$ cat src/rtl/wb_regfile.sv
// rtl/wb_regfile.sv - write-back stage GPR file and HI/LO pair with same-cycle write-through bypass
module wb_regfile #(
    parameter int DATA_W  = 32,
    parameter int ADDR_W  = 5,
    parameter int REG_NUM = 32
) (
    input  logic              clk,
    input  logic              rst,
    input  logic              we,
    input  logic [ADDR_W-1:0] waddr,
    input  logic [DATA_W-1:0] wdata,
    input  logic              whilo,
    input  logic [DATA_W-1:0] hi_i,
    input  logic [DATA_W-1:0] lo_i,
    input  logic              re1,
    input  logic [ADDR_W-1:0] raddr1,
    output logic [DATA_W-1:0] rdata1,
    input  logic              re2,
    input  logic [ADDR_W-1:0] raddr2,
    output logic [DATA_W-1:0] rdata2,
    output logic [DATA_W-1:0] hi_o,
    output logic [DATA_W-1:0] lo_o
);

    logic [DATA_W-1:0] regs [REG_NUM];
    logic [DATA_W-1:0] hi_q;
    logic [DATA_W-1:0] lo_q;

    // r0 is never written, so a write to it must not feed the bypass either
    logic gpr_wr;
    assign gpr_wr = we && (waddr != '0);

    // GPR storage: reset clears every entry, writes to r0 are dropped
    always_ff @(posedge clk) begin
        if (rst) begin
            for (int i = 0; i < REG_NUM; i++) begin
                regs[i] <= '0;
            end
        end else if (gpr_wr) begin
            regs[waddr] <= wdata;
        end
    end

    // HI/LO storage: the pair is always updated together
    always_ff @(posedge clk) begin
        if (rst) begin
            hi_q <= '0;
            lo_q <= '0;
        end else if (whilo) begin
            hi_q <= hi_i;
            lo_q <= lo_i;
        end
    end

    // read port 1: reset, disable and r0 force zero; a retiring write bypasses storage
    always_comb begin
        rdata1 = '0;
        if (rst || !re1 || (raddr1 == '0)) begin
            rdata1 = '0;
        end else if (gpr_wr && (waddr == raddr1)) begin
            rdata1 = wdata;
        end else begin
            rdata1 = regs[raddr1];
        end
    end

    // read port 2: identical rules, independent of port 1
    always_comb begin
        rdata2 = '0;
        if (rst || !re2 || (raddr2 == '0)) begin
            rdata2 = '0;
        end else if (gpr_wr && (waddr == raddr2)) begin
            rdata2 = wdata;
        end else begin
            rdata2 = regs[raddr2];
        end
    end

    // HI/LO read: a pair being written this cycle is visible immediately
    always_comb begin
        hi_o = '0;
        lo_o = '0;
        if (rst) begin
            hi_o = '0;
            lo_o = '0;
        end else if (whilo) begin
            hi_o = hi_i;
            lo_o = lo_i;
        end else begin
            hi_o = hi_q;
            lo_o = lo_q;
        end
    end

endmodule

$ cat config.mk
export PLATFORM = asap7
export DESIGN_NAME = wb_regfile
export DESIGN_NICKNAME = d
export VERILOG_FILES = /design/src/rtl/wb_regfile.sv
export SDC_FILE = /design/constraint.sdc
export NUM_CORES = 2
export LEC_CHECK = 0
export BUFFER_PORTS_ARGS = -buffer_cell BUFx2_ASAP7_75t_R
export CAP_MARGIN = 10
export CORE_AREA = 1.2 1.2 41.5 41.7
export CORNER = WC
export CTS_CLUSTER_SIZE = 25
export DETAILED_ROUTE_END_ITERATION = 12
export DIE_AREA = 0 0 42.7 42.9
export PLACE_DENSITY = 0.82
export SLEW_MARGIN = 20
export SYNTH_ARGS = -nofsm -noshare
export SYNTH_HDL_FRONTEND = slang
export SYNTH_SLANG_ARGS = --single-unit
$ cat constraint.sdc
# times in ps, capacitances in fF
create_clock -name clk -period 320 [get_ports clk]
set_input_delay 0 -clock clk [delete_from_list [all_inputs] [get_ports clk]]
set_output_delay 0 -clock clk [all_outputs]
set_load 2 [all_outputs]
==> impl_metrics.env <==
export IMPL_status="complete, but fails checks"
export IMPL_violations="negative setup slack"
export IMPL_rsz0062_at_grt="true"
export IMPL_synth_cell_types=35
export IMPL_place_inst=8826
export IMPL_criticalPathCategory="reg2out"
export IMPL_initial_core_util_pct=56.8
export IMPL_yosys_register_bits=1056
export IMPL_cts_tree="built"
export IMPL_cellLeakagePower_nw=17300
export IMPL_fin_ws_ps=-303
export IMPL_dieArea_um2=1830
export IMPL_dr_max_layer_used="M7"
export IMPL_synth_area_top_cells="DFFHQNx1, OAI21x1, OA21x2, OA211x2, NAND2x1"
export IMPL_yosysMostFrequentCell="DFFHQNx1"
export IMPL_fp_dieH_um=42.9
export IMPL_m2Wirelength_mm=8.09
export IMPL_holdPathEnd="regs[3][19]$_SDFFCE_PN0P_"
export IMPL_tightest_slew_ps=255
export IMPL_gp_congestion=0.644
export IMPL_cp_end_kind="output port"
export IMPL_wl_per_cell_um=3.44
export IMPL_synth_seq_area_share_pct=33.5
export IMPL_finalHoldViolations=0
export IMPL_pin_count=245
export IMPL_fin_worst_skew_ps=0
export IMPL_io_buffers=244
export IMPL_yosysTopAreaCellShare_pct=33.5
export IMPL_worstPathMaxFanout=2
export IMPL_netlist_top_cells_count="DFFHQNx1, OA21x2, OAI21x1, BUFx2, NAND2x1"
export IMPL_r2r_end="lo_q[12]$_DFF_P_"
export IMPL_track_usage_pct=20.0
export IMPL_cts_buffers=59
export IMPL_core_area_um2=1620
export IMPL_synth_async_reset_ratio_pct=0
export IMPL_yosysWarnings=1
export IMPL_hp_class="in2reg"
export IMPL_worstRegToRegCells=6
export IMPL_fmax_mhz=1600
export IMPL_worstHoldPathCells=4
export IMPL_antenna_cells=0
export IMPL_synthesis_nets=7533
export IMPL_hold_start="wdata[19]"
export IMPL_slew_headroom_pct=20.3
export IMPL_drt_initial_drc_count=2325
export IMPL_place_area_um2=1030
export IMPL_grt_pass1_vias=75100
export IMPL_wl_m3_mm=15.4
export IMPL_routed_via_density=9.03
export IMPL_synth_area_per_cell_um2=0.124
export IMPL_drive_gt1_share_pct=51.3
export IMPL_rows=149
export IMPL_cp_start_kind="flip-flop"
export IMPL_drc=0
export IMPL_yosys_most_used_dff="DFFHQNx1"
export IMPL_drt_antenna_violating_nets=0
export IMPL_period_share_pct=195
export IMPL_totalWireLength_mm=32.7
export IMPL_synth_area_leader_cell="DFFHQNx1"
export IMPL_slew_viol_final=0
export IMPL_final_nets=9228
export IMPL_h_tree_depth=2
export IMPL_cap_viol_max_count=0
export IMPL_syn_to_final_growth_pct=20.6
export IMPL_clk_latency_ps=171
export IMPL_final_cells=9532
export IMPL_crit_required_ps=320
export IMPL_power_density_nw_per_um2=6500
export IMPL_peakVddDrop_mv=5.16
export IMPL_cts_sinks=1056
export IMPL_cp_data_arrival_time_ps=623
export IMPL_dieWidth_um=42.7
export IMPL_overflow=0
export IMPL_hpwlAfterDp_mm=20.3
export IMPL_tns_ps=-19143
export IMPL_clk_pin_slew_ps=31
export IMPL_clockBufferDepth=3
export IMPL_syn_instance_count=7416
export IMPL_worstReg2RegStart="lo_q[12]$_DFF_P_"
export IMPL_period_needed_ps=623
export IMPL_num_vias=86000
export IMPL_wl_m4_mm=6.55
export IMPL_grt_max_degree=65
export IMPL_setup_viol=128
export IMPL_root_buffer="BUFx8"
export IMPL_fin_area_um2=1110
export IMPL_drt_pass1_iterations=5
export IMPL_regToRegSetupSlack_ps=21
export IMPL_syn_area_um2=920
export IMPL_grt_pass1_wl_mm=45.1
==> how the worst max path moves through the flow <==
stage,startpoint,endpoint,slack (ps),cells after the start
floorplan,waddr[3],regs[12][0]$_SDFFCE_PN0P_,-35,7
global placement,raddr2[0],rdata2[18],-144,9
detailed placement,raddr2[0],rdata2[3],-153,9
CTS,regs[6][23]$_SDFFCE_PN0P_,rdata2[23],-268,7
global route,regs[18][15]$_SDFFCE_PN0P_,rdata1[15],-317,7
finish,regs[18][15]$_SDFFCE_PN0P_,rdata1[15],-303,7
==> kinds of logic (layout without fill, tap and decap cells) <==
group | Yosys count | in the layout | synth area share, %
simple gates | 1491 | 1491 | 14.6
buf+inv | 1384 | 3127 | 10.5
flops | 1056 | 1056 | 33.5
compound gates | 3475 | 3475 | 41.3
xor+xnor | 10 | 10 | 0.174
==> power breakdown <==
part	leakage (nW)	total (mW)	internal, mW	switching (mW)
Combinational	14000	1.40	0.660	0.729
Clock	603	2.61	1.43	1.18
Sequential	2690	3.19	3.15	0.0390
Total	17300	7.20	5.24	1.95
==> cell type report <==
class | count | area (um2)
inverter | 489 | 21.8
clock inverter | 10 | 1.50
tap | 373 | 10.9
sequential | 1056 | 308
multi-input combinational | 4976 | 518
fill | 6676 | 510
clock buffer | 99 | 27.1
timing repair buffer | 2529 | 221
==> critical path, cell delays in order (launching register included) <==
cell and delay [ps]:
DFFHQNx1 101, NAND2x1 29, OA211x2 62, AO21x1 42, OR4x1 76, OA211x2 69
AO22x2 43, BUFx6f 27
==> metal layers <==
metal  GRT usage, %  vias up
M1                -    29200
M2             40.3    44600
M3             40.3    10100
M4             8.21     1978
M5             8.84      140
M6            0.156       60
M7            0.574        -
==> registers in the layout, summed over array words and instances (netlist names) <==
signal	count
hi_q	32
lo_q	32
regs	992
==> layout by cell type, fill, tap and decap left out, types with 349 or more instances in the layout <==
cell type,n
BUFx6f,436
OA211x2,598
DFFHQNx1,1056
AND2x2,349
OA21x2,996
AO21x1,630
BUFx2,1852
OAI21x1,962
INVx1,480
NAND2x1,633
==> through the flow <==
stage          total power [mW]  utilization [%]  hold slack, ps  setup WS, ps
3_3_place_gp               4.48             63.4            57.5          -144
6_report                   7.20             68.5            6.16          -303
4_1_cts                    7.07             68.4          0.0451          -268
2_1_floorplan              4.20                -            12.7         -35.1
5_1_grt                    7.26             68.5            4.04          -317
3_5_place_dp               4.49             63.4            57.8          -153
==> timing repair <==
item / in CTS / in global routing
hold endpoints to repair: 1056 / 0
setup buffers: 42 / 30
hold buffers: 526 / 0
pin swaps: 86 / 63
gates resized for setup: 248 / 5
setup endpoints to repair: 128 / 128
(Power assumes the default switching activity.)
